$ cat src/rtl/dmem_arb_pkg.sv
// dmem_arb_pkg: shared owner encoding and default widths for the data memory arbiter
package dmem_arb_pkg;
  typedef enum logic [1:0] {OWN_NONE, OWN_CORE, OWN_HOST} owner_e;
  localparam int AW_D = 8;
  localparam int DW_D = 8;
  localparam int MAX_LOCK_D = 16;
  localparam int CTW_D = 16;
endpackage

$ cat src/rtl/dmem_port_arbiter_if.sv
// dmem_port_arbiter_if: core, host and DataMem pins of the data memory arbiter
interface dmem_port_arbiter_if
  import dmem_arb_pkg::*;
#(
  parameter int AW = AW_D,
  parameter int DW = DW_D,
  parameter int CTW = CTW_D
);
  logic core_req, core_we, core_gnt, core_rvalid;
  logic [AW-1:0] core_addr;
  logic [DW-1:0] core_wdata, core_rdata;
  logic host_req, host_we, host_lock, host_gnt, host_rvalid;
  logic [AW-1:0] host_addr;
  logic [DW-1:0] host_wdata, host_rdata;
  logic [AW-1:0] mem_addr;
  logic mem_we;
  logic [DW-1:0] mem_wdata, mem_rdata;
  logic [CTW-1:0] conflict_ct;
  modport slave (
    input core_req, core_we, core_addr, core_wdata,
    input host_req, host_we, host_lock, host_addr, host_wdata, mem_rdata,
    output core_gnt, core_rvalid, core_rdata, host_gnt, host_rvalid, host_rdata,
    output mem_addr, mem_we, mem_wdata, conflict_ct
  );
  modport master (
    output core_req, core_we, core_addr, core_wdata,
    output host_req, host_we, host_lock, host_addr, host_wdata, mem_rdata,
    input core_gnt, core_rvalid, core_rdata, host_gnt, host_rvalid, host_rdata,
    input mem_addr, mem_we, mem_wdata, conflict_ct
  );
endinterface

$ cat src/rtl/dmem_arb_pick.sv
// dmem_arb_pick: combinational owner selection (round-robin with bounded host lock)
module dmem_arb_pick
  import dmem_arb_pkg::*;
#(
  parameter int MAX_LOCK = MAX_LOCK_D,
  localparam int LW = $clog2(MAX_LOCK + 1)
) (
  input  logic          core_req,
  input  logic          host_req,
  input  logic          host_lock,
  input  logic          last_host,
  input  logic [LW-1:0] lock_ct,
  output logic          locked,
  output owner_e        owner
);
  always_comb begin
    locked = host_req & host_lock & last_host;
    owner = !host_req ? (core_req ? OWN_CORE : OWN_NONE) :
            !core_req ? OWN_HOST :
            (locked && lock_ct == LW'(MAX_LOCK)) ? OWN_CORE :
            (locked || !last_host) ? OWN_HOST : OWN_CORE;
  end
endmodule

$ cat src/rtl/dmem_port_arbiter.sv
// dmem_port_arbiter: shares single-port DataMem between core and host, registered read return
module dmem_port_arbiter
  import dmem_arb_pkg::*;
#(
  parameter int AW = AW_D,
  parameter int DW = DW_D,
  parameter int MAX_LOCK = MAX_LOCK_D,
  parameter int CTW = CTW_D
) (
  input logic Clk,
  input logic Reset,
  dmem_port_arbiter_if.slave bus
);
  localparam int LW = $clog2(MAX_LOCK + 1);
  owner_e owner;
  logic locked, last_host;
  logic [LW-1:0] lock_ct;
  logic [AW-1:0] addr_q;
  logic [DW-1:0] wdata_q;
  dmem_arb_pick #(.MAX_LOCK(MAX_LOCK)) u_pick (
    .core_req(bus.core_req),
    .host_req(bus.host_req),
    .host_lock(bus.host_lock),
    .last_host(last_host),
    .lock_ct(lock_ct),
    .locked(locked),
    .owner(owner)
  );
  always_comb begin
    bus.core_gnt = owner == OWN_CORE;
    bus.host_gnt = owner == OWN_HOST;
    bus.mem_we = bus.core_gnt ? bus.core_we : bus.host_gnt & bus.host_we;
    bus.mem_addr = bus.core_gnt ? bus.core_addr : bus.host_gnt ? bus.host_addr : addr_q;
    bus.mem_wdata = bus.core_gnt ? bus.core_wdata : bus.host_gnt ? bus.host_wdata : wdata_q;
  end
  // Address/data registers let the memory pins hold their last granted values when idle
  always_ff @(posedge Clk or posedge Reset) begin
    if (Reset) begin
      last_host <= 1'b1;
      lock_ct <= '0;
      addr_q <= '0;
      wdata_q <= '0;
      bus.core_rvalid <= 1'b0;
      bus.host_rvalid <= 1'b0;
      bus.core_rdata <= '0;
      bus.host_rdata <= '0;
      bus.conflict_ct <= '0;
    end else begin
      if (owner != OWN_NONE) begin
        last_host <= owner == OWN_HOST;
        addr_q <= bus.mem_addr;
        wdata_q <= bus.mem_wdata;
      end
      lock_ct <= (!bus.host_lock || bus.core_gnt) ? '0 :
                 (bus.host_gnt && locked && lock_ct != LW'(MAX_LOCK)) ? lock_ct + 1'b1 : lock_ct;
      bus.core_rvalid <= bus.core_gnt & !bus.core_we;
      bus.host_rvalid <= bus.host_gnt & !bus.host_we;
      if (bus.core_gnt && !bus.core_we) bus.core_rdata <= bus.mem_rdata;
      if (bus.host_gnt && !bus.host_we) bus.host_rdata <= bus.mem_rdata;
      if (bus.core_req && bus.host_req && !(&bus.conflict_ct)) bus.conflict_ct <= bus.conflict_ct + 1'b1;
    end
  end
endmodule

$ cat src/flat_wrapper.sv
// flat-port wrapper written by rule: the top's interface ports become plain ports
module dmem_port_arbiter_flat import dmem_arb_pkg::*;
#(
  parameter int AW = AW_D,
  parameter int DW = DW_D,
  parameter int MAX_LOCK = MAX_LOCK_D,
  parameter int CTW = CTW_D
)
  (Clk, Reset, bus_core_req, bus_core_we, bus_core_addr, bus_core_wdata, bus_host_req, bus_host_we, bus_host_lock, bus_host_addr, bus_host_wdata, bus_mem_rdata, bus_core_gnt, bus_core_rvalid, bus_core_rdata, bus_host_gnt, bus_host_rvalid, bus_host_rdata, bus_mem_addr, bus_mem_we, bus_mem_wdata, bus_conflict_ct);
  dmem_port_arbiter_if #(.AW(AW), .DW(DW), .CTW(CTW)) bus_i ();
  input logic Clk;
  input logic Reset;
  input wire logic [$bits(bus_i.core_req)-1:0] bus_core_req;
  input wire logic [$bits(bus_i.core_we)-1:0] bus_core_we;
  input wire logic [$bits(bus_i.core_addr)-1:0] bus_core_addr;
  input wire logic [$bits(bus_i.core_wdata)-1:0] bus_core_wdata;
  input wire logic [$bits(bus_i.host_req)-1:0] bus_host_req;
  input wire logic [$bits(bus_i.host_we)-1:0] bus_host_we;
  input wire logic [$bits(bus_i.host_lock)-1:0] bus_host_lock;
  input wire logic [$bits(bus_i.host_addr)-1:0] bus_host_addr;
  input wire logic [$bits(bus_i.host_wdata)-1:0] bus_host_wdata;
  input wire logic [$bits(bus_i.mem_rdata)-1:0] bus_mem_rdata;
  output wire logic [$bits(bus_i.core_gnt)-1:0] bus_core_gnt;
  output wire logic [$bits(bus_i.core_rvalid)-1:0] bus_core_rvalid;
  output wire logic [$bits(bus_i.core_rdata)-1:0] bus_core_rdata;
  output wire logic [$bits(bus_i.host_gnt)-1:0] bus_host_gnt;
  output wire logic [$bits(bus_i.host_rvalid)-1:0] bus_host_rvalid;
  output wire logic [$bits(bus_i.host_rdata)-1:0] bus_host_rdata;
  output wire logic [$bits(bus_i.mem_addr)-1:0] bus_mem_addr;
  output wire logic [$bits(bus_i.mem_we)-1:0] bus_mem_we;
  output wire logic [$bits(bus_i.mem_wdata)-1:0] bus_mem_wdata;
  output wire logic [$bits(bus_i.conflict_ct)-1:0] bus_conflict_ct;
  assign bus_i.core_req = bus_core_req;
  assign bus_i.core_we = bus_core_we;
  assign bus_i.core_addr = bus_core_addr;
  assign bus_i.core_wdata = bus_core_wdata;
  assign bus_i.host_req = bus_host_req;
  assign bus_i.host_we = bus_host_we;
  assign bus_i.host_lock = bus_host_lock;
  assign bus_i.host_addr = bus_host_addr;
  assign bus_i.host_wdata = bus_host_wdata;
  assign bus_i.mem_rdata = bus_mem_rdata;
  assign bus_core_gnt = bus_i.core_gnt;
  assign bus_core_rvalid = bus_i.core_rvalid;
  assign bus_core_rdata = bus_i.core_rdata;
  assign bus_host_gnt = bus_i.host_gnt;
  assign bus_host_rvalid = bus_i.host_rvalid;
  assign bus_host_rdata = bus_i.host_rdata;
  assign bus_mem_addr = bus_i.mem_addr;
  assign bus_mem_we = bus_i.mem_we;
  assign bus_mem_wdata = bus_i.mem_wdata;
  assign bus_conflict_ct = bus_i.conflict_ct;
  dmem_port_arbiter #(.AW(AW), .DW(DW), .MAX_LOCK(MAX_LOCK), .CTW(CTW)) u_core (.Clk(Clk), .Reset(Reset), .bus(bus_i));
endmodule
$ cat config.mk
export PLATFORM = ihp-sg13g2
export DESIGN_NAME = dmem_port_arbiter_flat
export DESIGN_NICKNAME = d
export VERILOG_FILES = /design/src/rtl/dmem_arb_pkg.sv /design/src/rtl/dmem_port_arbiter_if.sv /design/src/rtl/dmem_arb_pick.sv /design/src/rtl/dmem_port_arbiter.sv /design/src/flat_wrapper.sv
export SDC_FILE = /design/constraint.sdc
export NUM_CORES = 1
export LEC_CHECK = 0
export BUFFER_PORTS_ARGS = -buffer_cell sg13g2_buf_2
export CAP_MARGIN = 40
export CORE_ASPECT_RATIO = 1.1
export CORE_MARGIN = 20
export CORE_UTILIZATION = 52
export CTS_BUF_LIST = sg13g2_buf_8
export DETAILED_ROUTE_END_ITERATION = 12
export PLACE_DENSITY = 0.85
export SYNTH_ARGS = -nofsm -noshare
export SYNTH_HDL_FRONTEND = slang
export SYNTH_SLANG_ARGS = --single-unit
$ cat constraint.sdc
create_clock -name Clk -period 1.6 [get_ports Clk]
set_clock_uncertainty 0.15 [all_clocks]
set_input_delay 0.08 -clock Clk [delete_from_list [all_inputs] [get_ports Clk]]
set_output_delay 0.08 -clock Clk [all_outputs]
set_load 0.01 [all_outputs]
Word level (Yosys, flattened, before mapping). Cells that the tools add are included.

Bits of input ports: 47. Bits in registers: 56. Word-level logic and storage cells: 49. Bits in read-only memories: 0. RAM bits: 0. Memories kept: 0. Latch bits: 0.

Div/mod/pow operators: 0. $add $sub $neg: 2. Shift operators: 0. Bitwise operators: 5. Mux-type cells: 12. Multipliers: 0. $lt $le $gt $ge: 0. Eq/ne operators: 4. Reduce and logical (&&, ||, !) cells: 17.

Operators by type and width (number): 8-bit 2-to-1 mux (4); 16-bit by 1-bit adder with 16-bit output, second input constant (1); 16-bit AND reduction (1); 5-bit 2-to-1 mux (2); 2-bit 2-to-1 mux (4); 1-bit logical AND (7); 5-bit by 1-bit adder with 5-bit output, second input constant (1); 1-bit bitwise AND (5); 5-bit equality test, second input constant (1); 1-bit logical NOT (5); 5-bit inequality test, second input constant (1); 2-bit nonzero test (2); 2-bit by 1-bit equality test with 1-bit output, second input constant (1); 2-bit equality test, second input constant (1); 1-bit logical OR (2); 1-bit 2-to-1 mux (2).

Logic depth before layout (Yosys ltp). Gate-level depths: netlist of the first run.

Depth in word-level cells: 12. Gate-level depth with buffers: 7. Depth with buffers taken out: 5.

Cells and area by module. From an unflattened synthesis of the first run, not the netlist that was laid out.

Cell total of the unflattened synthesis: 280. Area total of the unflattened synthesis: 5043.7 um^2.

Modules (own cells, without submodules): dmem_port_arbiter (area an instance 4945.8 um^2, cells each 271, times used 1); dmem_arb_pick (area an instance 98.0 um^2, cells each 9, times used 1).

Least setup slack after synthesis of the first run. Ideal clock, no wire load.

Kind: reg2reg. From: register u_core.bus.conflict_ct[0] (netlist name). To: register u_core.bus.conflict_ct[14] (netlist name). Setup time: 119 ps. Buffers on the path: 0. Slack: 392 ps. Clock period less this slack: 1208 ps. Stages on the path, launching flop included: 5. Arrival: 939 ps. Cell sequence: dfrbpq_1 -> nand4_1 -> nor3_2 -> nand4_1 -> mux2_1.

Word-level cells in the longest chain between the ends: 3. Elaborated cells on any way between the ends: 4. Classes of those cells: add/sub (1); reduce/logical (3).

RTL lines: branches (longest 3 deep; another with 16-bit by 1-bit adder with 16-bit output).

Parallel ways; which one is timed is not known. A chain may end at the register's enable or synchronous reset.

Worst setup path after layout of the first run.
From: input bus_host_lock. To: register u_core.wdata_q[6].

Word-level cells in the longest chain between the ends: 10. Elaborated cells on any way between the ends: 13. Classes of those cells: eq/ne (2); mux (6); bitwise (2); reduce/logical (3).

RTL lines: start: declaration (line flat_wrapper.sv:19) `input wire logic [$bits(bus_i.host_lock)-1:0] bus_host_lock;`; 1-bit bitwise AND (*) (2 in series) (line dmem_arb_pick.sv:17) `locked = host_req & host_lock & last_host;`; 1-bit logical OR (line dmem_arb_pick.sv:21) `(locked || !last_host) ? OWN_HOST : OWN_CORE;`; 2-bit 2-to-1 mux (line dmem_arb_pick.sv:21); 2-bit 2-to-1 mux (*) (line dmem_arb_pick.sv:20) `(locked && lock_ct == LW'(MAX_LOCK)) ? OWN_CORE :`; 2-bit 2-to-1 mux (*) (line dmem_arb_pick.sv:19) `!core_req ? OWN_HOST :`; 2-bit 2-to-1 mux (*) (line dmem_arb_pick.sv:18) `owner = !host_req ? (core_req ? OWN_CORE : OWN_NONE) :`; 2-bit equality test (line dmem_port_arbiter.sv:31) `bus.host_gnt = owner == OWN_HOST;`; 8-bit 2-to-1 mux (2 in series) (line dmem_port_arbiter.sv:34) `bus.mem_wdata = bus.core_gnt ? bus.core_wdata : bus.host_gnt ? bus.host_wdata : wdata_q;`; end signal: assignment (line dmem_port_arbiter.sv:52) `wdata_q <= bus.mem_wdata;`; end: declaration (line dmem_port_arbiter.sv:19) `logic [DW-1:0] wdata_q;`.

Mark *: on every way between the ends. The rest lies on a longest branch, timed or not.

==> results.txt, run 1 <==
Slew headroom - 0.905
DRT antenna net count - 0
num rows - 26
Starting Density - 0.547
fillers - 381
initial antenna violation count - 0
Mapped Cells - 233
f_max - 645 MHz
worst skew pair latency - 0.17 ns
Post-layout nets - 440
GP Congestion - 0.562
Setup CP Type - in2reg
multi-input combinational cell area - 0.00208 sq mm
Power per Cell Area - 525 mW/mm^2
vias in the first global route - 2,354
area grow syn2layout - 34.1%
wire length per cell - 27.3 microns
Hold Path Class - in2reg
DRC - 0
number of tapcells - 0
Metal4 routed WL - 98 microns
Slew Viols, Final - 0
CTS tree - built
Worst setup EP type - flop
Worst Path Arrival - 1.45 ns
CORE AREA - 0.00915 sq mm
failing checks - hold timing
status - finished with violations
minimum clock period - 1.55 ns
total power - 3.52 mW
Max Fanout on Critical Path - 6
most common cell after layout, fill and taps aside - buf_2
period utilization - 0.969
most frequent cells in the layout - 101 x buf_2, 63 x mux2_1, 56 x dfrbpq_1
post-route cell area - 0.00671 sq mm
Synthesized Nets - 280
die extent in x - 134 microns
drt pass-1 iters - 4
Metal2 WL - 6180 microns
CP Launch Type - input pin
vias per cell - 5.66
flip-flop and latch area - 0.00274 sq mm
Worst Hold Slack - -0.00428 ns
Sum Neg Setup Slack - 0 ns
Final Hold Violating Endpoints - 1
max-fanout violation count - 0
number of max-cap violations - 0
initial DRC count - 192
IR drop worst, VDD - 0.00372 V
CTS Sinks - 56
Cell variety after synth - 29
PortBufs - 99
Ports - 100
final WL - 10,700 microns
required time of the critical path - 1.50 ns
Worst-Margin Slew - 0.239 ns
die span in y - 143 microns
RSZ-0062 raised after global routing - no
die area - 0.0191 sq mm
Leak - 210 nW
average cell area after synthesis - 21.5 sq um
hpwl dp - 8320 microns
Mapped Area - 0.00501 sq mm
setup violators final - 0
Antenna Cells - 0
first-pass GRT wire length - 16,200 microns
Placed Area - 0.00603 sq mm
H-tree lvl count - 3
CTS buffer count - 9
Ys Warns - 1
flops & latches, synth - 56
CTS Buffer Depth - 2
routed via count - 2,212
largest net degree at the start of global routing - 9
Reg clk slew, reported paths - 0.03 ns
Seq/Total Area, Yosys - 0.548
share of layout cells above drive strength 1 - 0.304
wire length on Metal3 - 4410 microns
All-Layer GR Usage - 0.0771
Root Buffer - buf_8
grt ovf - 0
-- synth_stat cells --
cell type,instances,share of area
inv_1,10,0.011
a21oi_1,10,0.018
o21ai_1,3,0.0054
nor2_1,12,0.017
buf_4,3,0.0087
buf_2,2,0.0036
nand4_1,4,0.0087
nand2b_1,1,0.0018
nand2_2,1,0.0022
a22oi_1,1,0.0022
xor2_1,4,0.012
and3_1,2,0.0051
a221oi_1,4,0.012
nor3_2,2,0.0065
inv_4,1,0.0022
xnor2_1,4,0.012
a21o_1,2,0.0051
nand2b_2,1,0.0029
and4_1,1,0.0029
nand3_1,8,0.014
buf_8,2,0.0094
mux2_1,63,0.23
and2_1,3,0.0054
nand3b_1,2,0.0051
nand2_1,13,0.019
dfrbpq_1,56,0.55
nor2b_1,8,0.014
nor3_1,8,0.014
buf_1,2,0.0029
-- sequential cells by signal, indices dropped and copies added (netlist names) --
name / flops
u_core.lock_ct: 5
u_core.bus.conflict_ct: 16
u_core.addr_q: 8
u_core.wdata_q: 8
u_core.bus.core_rdata: 8
u_core.bus.host_rvalid: 1
u_core.last_host: 1
u_core.bus.core_rvalid: 1
u_core.bus.host_rdata: 8
-- worst paths after layout --
path	from	to	slack, ns	depth (start not counted)
min in group asynchronous	Reset	u_core.wdata_q[5]	0.16	2
setup reg to reg	u_core.lock_ct[0]	u_core.wdata_q[6]	0.12	6
hold / removal	bus_host_wdata[5]	u_core.wdata_q[5]	-0.004	3
setup / recovery	bus_host_lock	u_core.wdata_q[6]	0.05	8
hold reg to reg	u_core.bus.conflict_ct[3]	u_core.bus.conflict_ct[3]	0.16	1
max in group asynchronous	Reset	u_core.bus.conflict_ct[14]	0.76	4
-- metrics by stage --
step	util	worst slack, ns	instances
2_1_floorplan	-	0.181	233
3_3_place_gp	0.659	0.279	350
3_5_place_dp	0.659	0.270	350
4_1_cts	0.730	0.0226	386
5_1_grt	0.734	0.000599	391
6_report	0.734	0.0493	391
-- layout make-up --
class                           instances  share of cell area
Timing Repair Buffer                  158               0.241
Inverter                               11             0.00973
Sequential cell                        56               0.409
Multi-Input combinational cell        157               0.309
Clock buffer                            9              0.0316
-- routing by layer --
| layer | track usage | part of all wire | vias to the layer above |
|---|---|---|---|
| Metal1 | - | - | 1183 |
| Metal2 | 0.212 | 0.58 | 1014 |
| Metal3 | 0.110 | 0.41 | 15 |
| Metal4 | 0 | 0.0092 | 0 |
| Metal5 | 0 | 0 | - |
-- kinds of logic after synthesis --
kind of cell,Yosys count,share of synthesized area
AND/OR/NAND/NOR,66,0.120
multiplexers,63,0.228
flip-flops,56,0.548
AO/OA/AOI/OAI,20,0.0424
buffers and inverters,20,0.0377
XOR/XNOR,8,0.0232
-- worst max-delay path: stages --
cell	delay [ns]
dlygate4sd3_1	0.36
buf_2	0.10
nor2_2	0.06
a21o_1	0.12
nand2b_2	0.13
inv_4	0.06
a221oi_1	0.15
dlygate4sd3_1	0.40
-- report_power, final --
part / switching (mW) / internal [mW]
registers: 0.0881 / 2.12
logic: 0.247 / 0.332
clock network: 0.319 / 0.414
-- timing repair --
item                                   4_1_cts  5_1_grt
endpoints found under the hold margin       37        0
hold buffers                                27        0
setup buffers                                0        6
setup endpoints to repair                    0       15
resized for setup                            0        1
(Power assumes the default switching activity.)
==> run 2, diff against run 1 <==
--- a/config.mk
+++ b/config.mk
@@ -9,10 +9,10 @@
 export CAP_MARGIN = 40
 export CORE_ASPECT_RATIO = 1.1
 export CORE_MARGIN = 20
-export CORE_UTILIZATION = 52
+export CORE_UTILIZATION = 25
 export CTS_BUF_LIST = sg13g2_buf_8
 export DETAILED_ROUTE_END_ITERATION = 12
-export PLACE_DENSITY = 0.85
+export PLACE_DENSITY = 0.48
 export SYNTH_ARGS = -nofsm -noshare
 export SYNTH_HDL_FRONTEND = slang
 export SYNTH_SLANG_ARGS = --single-unit
==> results.txt, run 2 (same netlist as run 1, synthesis figures left out) <==
Power per Cell Area - 526 mW/mm^2 (+0.26%)
Root Buffer - buf_8
CORE AREA - 0.0193 sq mm (+110%)
Setup CP Type - reg2out
CTS tree - built
reg2reg start - u_core.lock_ct[2]
IR drop worst, VDD - 0.00573 V (+54%)
Leak - 828 nW (+290%)
Slew headroom - 0.899 (-0.00589)
Hold Path Class - in2reg
crit path to - bus_mem_addr[1]
hpwl dp - 8570 microns (+3.1%)
RSZ-0062 raised after global routing - yes
Reg2Reg Depth - 6 (unchanged)
final WL - 11,100 microns (+3.9%)
Worst Path Arrival - 1.25 ns (-0.20 ns)
CP Launch Type - flop
number of tapcells - 0 (unchanged)
Slew Viols, Final - 0 (unchanged)
die extent in x - 175 microns (+31%)
num rows - 38 (+46%)
setup violators final - 0 (unchanged)
Worst Hold Launch - bus_core_we
max-fanout violation count - 0 (unchanged)
CTS Sinks - 56 (unchanged)
Ports - 100 (unchanged)
DP Cell Count - 346 (-1.1%)
area grow syn2layout - 34.3%
crit-path cells - nor3_2, nand3_1, nand2b_2, buf_8, buf_4, mux2_1, buf_2
Final Hold Violating Endpoints - 0 (-1)
Reg clk slew, reported paths - 0.03 ns (about the same)
PortBufs - 99 (unchanged)
first-pass GRT wire length - 16,600 microns (+2.5%)
Worst setup EP type - primary output
minimum clock period - 1.48 ns (-0.0681 ns)
Max Fanout on Critical Path - 8 (+2)
die area - 0.0330 sq mm (+73%)
utilization after layout - 0.348 (-0.385)
share of layout cells above drive strength 1 - 0.320 (+0.0152)
fillers - 1,249 (+230%)
grt ovf - 0 (unchanged)
CTS buffer count - 9 (unchanged)
FF-to-FF setup slack - 0.13 ns (about the same)
Largest Register - u_core.bus.conflict_ct
Non-Filler Instances - 388 (-0.77%)
Post-layout nets - 437 (-0.68%)
multi-input combinational cell area - 0.00208 sq mm (+0.17%)
max reg flops - 16 (unchanged)
drt pass-1 iters - 4 (unchanged)
All-Layer GR Usage - 0.0452 (-0.0319)
Worst path slowest cell - dfrbpq_2
DRT antenna net count - 0 (unchanged)
GP Congestion - 0.544 (-3.3%)
Max stage delay on crit path - 0.20 ns (-0.20 ns)
R2R Path End - u_core.wdata_q[5]
initial DRC count - 54 (-72%)
Antenna Cells - 0 (unchanged)
die span in y - 188 microns (+32%)
number of max-cap violations - 0 (unchanged)
delay-heaviest family, CP - simple AND/OR/NAND/NOR gates
most common cell after layout, fill and taps aside - buf_2
flip-flop and latch area - 0.00275 sq mm (+0.13%)
vias in the first global route - 2,352 (-0.085%)
initial antenna violation count - 0 (unchanged)
most frequent cells in the layout - 103 x buf_2, 63 x mux2_1, 54 x dfrbpq_1
WP buf/inv - 3 (-1)
Levels on crit path - 7 (-1)
routed via count - 2,142 (-3.2%)
DRC - 0 (unchanged)
wire length per cell - 28.6 microns (+4.7%)
required time of the critical path - 1.37 ns (-0.13 ns)
CTS Buffer Depth - 2 (unchanged)
f_max - 674 MHz (+4.6%)
Starting Density - 0.259 (-0.288)
Worst-Margin Slew - 0.254 ns (+0.0148 ns)
Worst Hold Slack - 0.0150 ns (+0.0193 ns)
period utilization - 0.927 (-0.0426)
worst skew pair latency - 0.18 ns (about the same)
CP startpoint - u_core.lock_ct[2]
status - completed
largest net degree at the start of global routing - 9 (unchanged)
vias per cell - 5.52 (-2.4%)
H-tree lvl count - 3 (unchanged)
[run 2: cell types whose count changed in the layout (fill, tap and decap cells not counted), sizes merged]
cell	previous run	this run
dlygate4sd3	26	29
buf	141	135
[run 2: timing repair]
action / 4_1_cts / 5_1_grt
setup endpoints to repair: 0 / 16
hold endpoints to repair: 34 / 0
setup buffers: 0 / 4
hold buffers: 29 / 0
resized for setup: 0 / 8
[run 2: tightest hold or removal path, stage by stage]
cell     delay [ns]
buf_2          0.06
a21oi_1        0.05
mux2_1         0.09
[run 2: routing by layer]
| layer | wire (microns) | up-vias | track usage |
|---|---|---|---|
| Metal1 | - | 1174 | - |
| Metal2 | 5530 | 956 | 0.100 |
| Metal4 | 25 | 0 | 0 |
| Metal3 | 5540 | 12 | 0.0824 |
| Metal5 | 0 | - | 0 |
[run 2: area by class of cell]
| type | count | area share |
|---|---|---|
| flip-flops and latches | 56 | 0.409 |
| multi-input cells | 157 | 0.310 |
| repair buffers | 155 | 0.240 |
| clock buffers | 9 | 0.0316 |
| inverters | 11 | 0.00972 |
[run 2: stage by stage]
| step | power, mW | setup slack [ns] | TNS [ns] | instance area [sq um] |
|---|---|---|---|---|
| 4_1_cts | 3.58 | 0.0139 | 0 | 6660 |
| 3_3_place_gp | 2.76 | 0.248 | 0 | 5970 |
| 5_1_grt | 3.69 | -0.0109 | -0.0305 | 6720 |
| 3_5_place_dp | 2.76 | 0.212 | 0 | 5970 |
| 6_report | 3.54 | 0.117 | 0 | 6720 |
| 2_1_floorplan | 2.49 | 0.181 | 0 | 5010 |
[run 2: where the power goes]
| part | total, mW | internal (mW) | switching [mW] |
|---|---|---|---|
| Sequential | 2.20 | 2.12 | 0.0796 |
| Combinational | 0.574 | 0.335 | 0.239 |
| Clock | 0.760 | 0.415 | 0.344 |
[run 2: worst min path at each step]
stage | to | slack (ns) | depth (start not counted)
final | u_core.bus.core_rdata[2] | 0.02 | 3
after global routing | u_core.bus.host_rdata[2] | 0.009 | 3
after CTS | u_core.bus.conflict_ct[0] | 0.005 | 4
after detailed placement | u_core.bus.core_rdata[5] | 0.13 | 2
after global placement | u_core.bus.core_rdata[5] | 0.13 | 2
after floorplan | u_core.lock_ct[0] | 0.02 | 1
==> run 3, diff against run 2 <==
--- a/config.mk
+++ b/config.mk
@@ -9,10 +9,10 @@
 export CAP_MARGIN = 40
 export CORE_ASPECT_RATIO = 1.1
 export CORE_MARGIN = 20
-export CORE_UTILIZATION = 25
+export CORE_UTILIZATION = 53
 export CTS_BUF_LIST = sg13g2_buf_8
 export DETAILED_ROUTE_END_ITERATION = 12
-export PLACE_DENSITY = 0.48
+export PLACE_DENSITY = 0.87
 export SYNTH_ARGS = -nofsm -noshare
 export SYNTH_HDL_FRONTEND = slang
 export SYNTH_SLANG_ARGS = --single-unit
==> results.txt, run 3 (same netlist as run 1, synthesis figures left out) <==
status - completed
CTS buffer count - 9 (unchanged)
Power per Cell Area - 526 mW/mm^2 (about the same)
vias in the first global route - 2,316 (-1.5%)
largest net degree at the start of global routing - 9 (unchanged)
die extent in x - 133 microns (-24%)
hpwl dp - 8010 microns (-6.5%)
RSZ-0062 raised after global routing - no
DRC - 0 (unchanged)
All-Layer GR Usage - 0.0743 (+0.0291)
Metal4 usage - 0 (unchanged)
Leak - 205 nW (-75%)
Post-layout nets - 436 (-0.23%)
Sum Neg Setup Slack - 0 ns (unchanged)
Placed Area - 0.00598 sq mm (+0.18%)
first-pass GRT wire length - 15,500 microns (-6.7%)
fillers - 366 (-71%)
f_max - 666 MHz (-1.3%)
initial antenna violation count - 0 (unchanged)
crit-path cells - nor3_2, nand3_1, nand2b_2, buf_8, buf_1, mux2_1, buf_2
setup violators final - 0 (unchanged)
Ports - 100 (unchanged)
final WL - 10,500 microns (-5.4%)
die span in y - 142 microns (-25%)
Worst-Margin Slew - 0.400 ns (+0.146 ns)
Max stage delay on crit path - 0.21 ns (about the same)
required time of the critical path - 1.37 ns (about the same)
GP Congestion - 0.576 (+6.0%)
wire length per cell - 27.1 microns (-5.1%)
max reg flops - 16 (unchanged)
number of tapcells - 0 (unchanged)
minimum clock period - 1.50 ns (+0.0199 ns)
Final Hold Violating Endpoints - 0 (unchanged)
max-fanout violation count - 0 (unchanged)
CTS tree - built
most frequent cells in the layout - 100 x buf_2, 63 x mux2_1, 55 x dfrbpq_1
post-route cell area - 0.00670 sq mm (-0.30%)
period utilization - 0.939 (+0.0125)
Reg2Reg Depth - 6 (unchanged)
Sw Ratio - 0.186 (-0.00169)
Reg clk slew, reported paths - 0.03 ns (about the same)
GR peak layer - Metal2
Slew headroom - 0.840 (-0.0583)
Worst Hold Slack - 0.0280 ns (+0.0130 ns)
Worst Path Arrival - 1.27 ns (+0.02 ns)
vias per cell - 5.64 (+2.1%)
Largest Register - u_core.bus.conflict_ct
PortBufs - 99 (unchanged)
H-tree lvl count - 3 (unchanged)
die area - 0.0188 sq mm (-43%)
grt ovf - 0 (unchanged)
share of layout cells above drive strength 1 - 0.310 (-0.00951)
initial DRC count - 135 (+150%)
DRT antenna net count - 0 (unchanged)
Net Switching - 0.655 mW (-1.2%)
Worst path slowest cell - dfrbpq_2
Antenna Cells - 0 (unchanged)
clock network power share - 0.208 (-0.007)
CORE AREA - 0.00906 sq mm (-53%)
Comb pwr share - 0.165 (+0.003)
FF-to-FF setup slack - 0.11 ns (-0.02 ns)
Worst setup EP type - primary output
CP Launch Type - flop
routed via count - 2,182 (+1.9%)
Starting Density - 0.553 (+0.293)
worst skew pair latency - 0.17 ns (about the same)
num rows - 26 (-32%)
sequential share of power - 0.627 (+0.004)
Non-Filler Instances - 387 (-0.26%)
Root Buffer - buf_8
Setup CP Type - reg2out
grt Metal3 use - 0.118 (+0.0360)
Int Pwr - 2.87 mW (about the same)
number of max-cap violations - 0 (unchanged)
Slew Viols, Final - 0 (unchanged)
Max Fanout on Critical Path - 8 (unchanged)
Hold Path Class - in2reg
area grow syn2layout - 33.9%
CTS Sinks - 56 (unchanged)
most common cell after layout, fill and taps aside - buf_2
CTS Buffer Depth - 2 (unchanged)
DP Cell Count - 348 (+0.58%)
Metal2 usage - 0.188 (+0.0882)
IR drop worst, VDD - 0.00679 V (+18%)
total power - 3.53 mW (-0.28%)
drt pass-1 iters - 4 (unchanged)
Cells on Worst Hold Path - 3 (unchanged)
-- run 3: changes by cell type in the layout (fill, tap and decap cells not counted), sizes merged --
cell	before	now
dlygate4sd3	29	28
-- run 3: layer usage --
layer   vias to the layer above  wire length, microns
Metal1                     1172                     -
Metal2                      992                  5660
Metal3                       18                  4790
Metal4                        0                    56
Metal5                        -                     0
-- run 3: final timing paths --
path	endpoint	startpoint
setup / recovery	bus_mem_wdata[4]	u_core.lock_ct[2]
hold / removal	u_core.bus.host_rdata[0]	bus_host_we
setup reg to reg	u_core.wdata_q[5]	u_core.lock_ct[2]
hold reg to reg	u_core.bus.conflict_ct[3]	u_core.bus.conflict_ct[3]
max in group asynchronous	u_core.bus.conflict_ct[4]	Reset
min in group asynchronous	u_core.bus.host_rdata[1]	Reset
-- run 3: final cells by class --
class / instances / area (sq um) / share of cell area
clock buffer: 9 / 212 / 0.0317
timing repair buffer: 154 / 1600 / 0.239
sequential: 56 / 2750 / 0.410
multi-input combinational: 157 / 2080 / 0.310
inverter: 11 / 65.3 / 0.00975
-- run 3: through the flow --
stage,utilization,setup WS [ns]
2_1_floorplan,-,0.181
3_3_place_gp,0.661,0.223
3_5_place_dp,0.661,0.178
4_1_cts,0.735,0.0193
5_1_grt,0.740,0.00332
6_report,0.740,0.0975
-- run 3: power by group through the flow --
stage | Sequential [mW] | Combinational [mW] | Clock [mW]
after detailed placement | 2.23 | 0.529 | 0
after CTS | 2.21 | 0.576 | 0.741
after floorplan | 2.24 | 0.257 | 0
final | 2.21 | 0.581 | 0.732
after global placement | 2.22 | 0.519 | 0
after global routing | 2.22 | 0.625 | 0.781
-- run 3: what timing repair did --
item | 4_1_cts | 5_1_grt
endpoints found under the setup margin | 0 | 15
gates resized for setup | 0 | 7
setup buffers | 0 | 2
hold buffers | 28 | 0
hold endpoints to repair | 33 | 0
-- run 3: worst max-delay path, delay by kind of cell, from the launching register on --
family	cells	cell delay (ns)
and+or+nand+nor	3	0.42
DFF	1	0.21
buffers and inverters	3	0.30
muxes	1	0.18
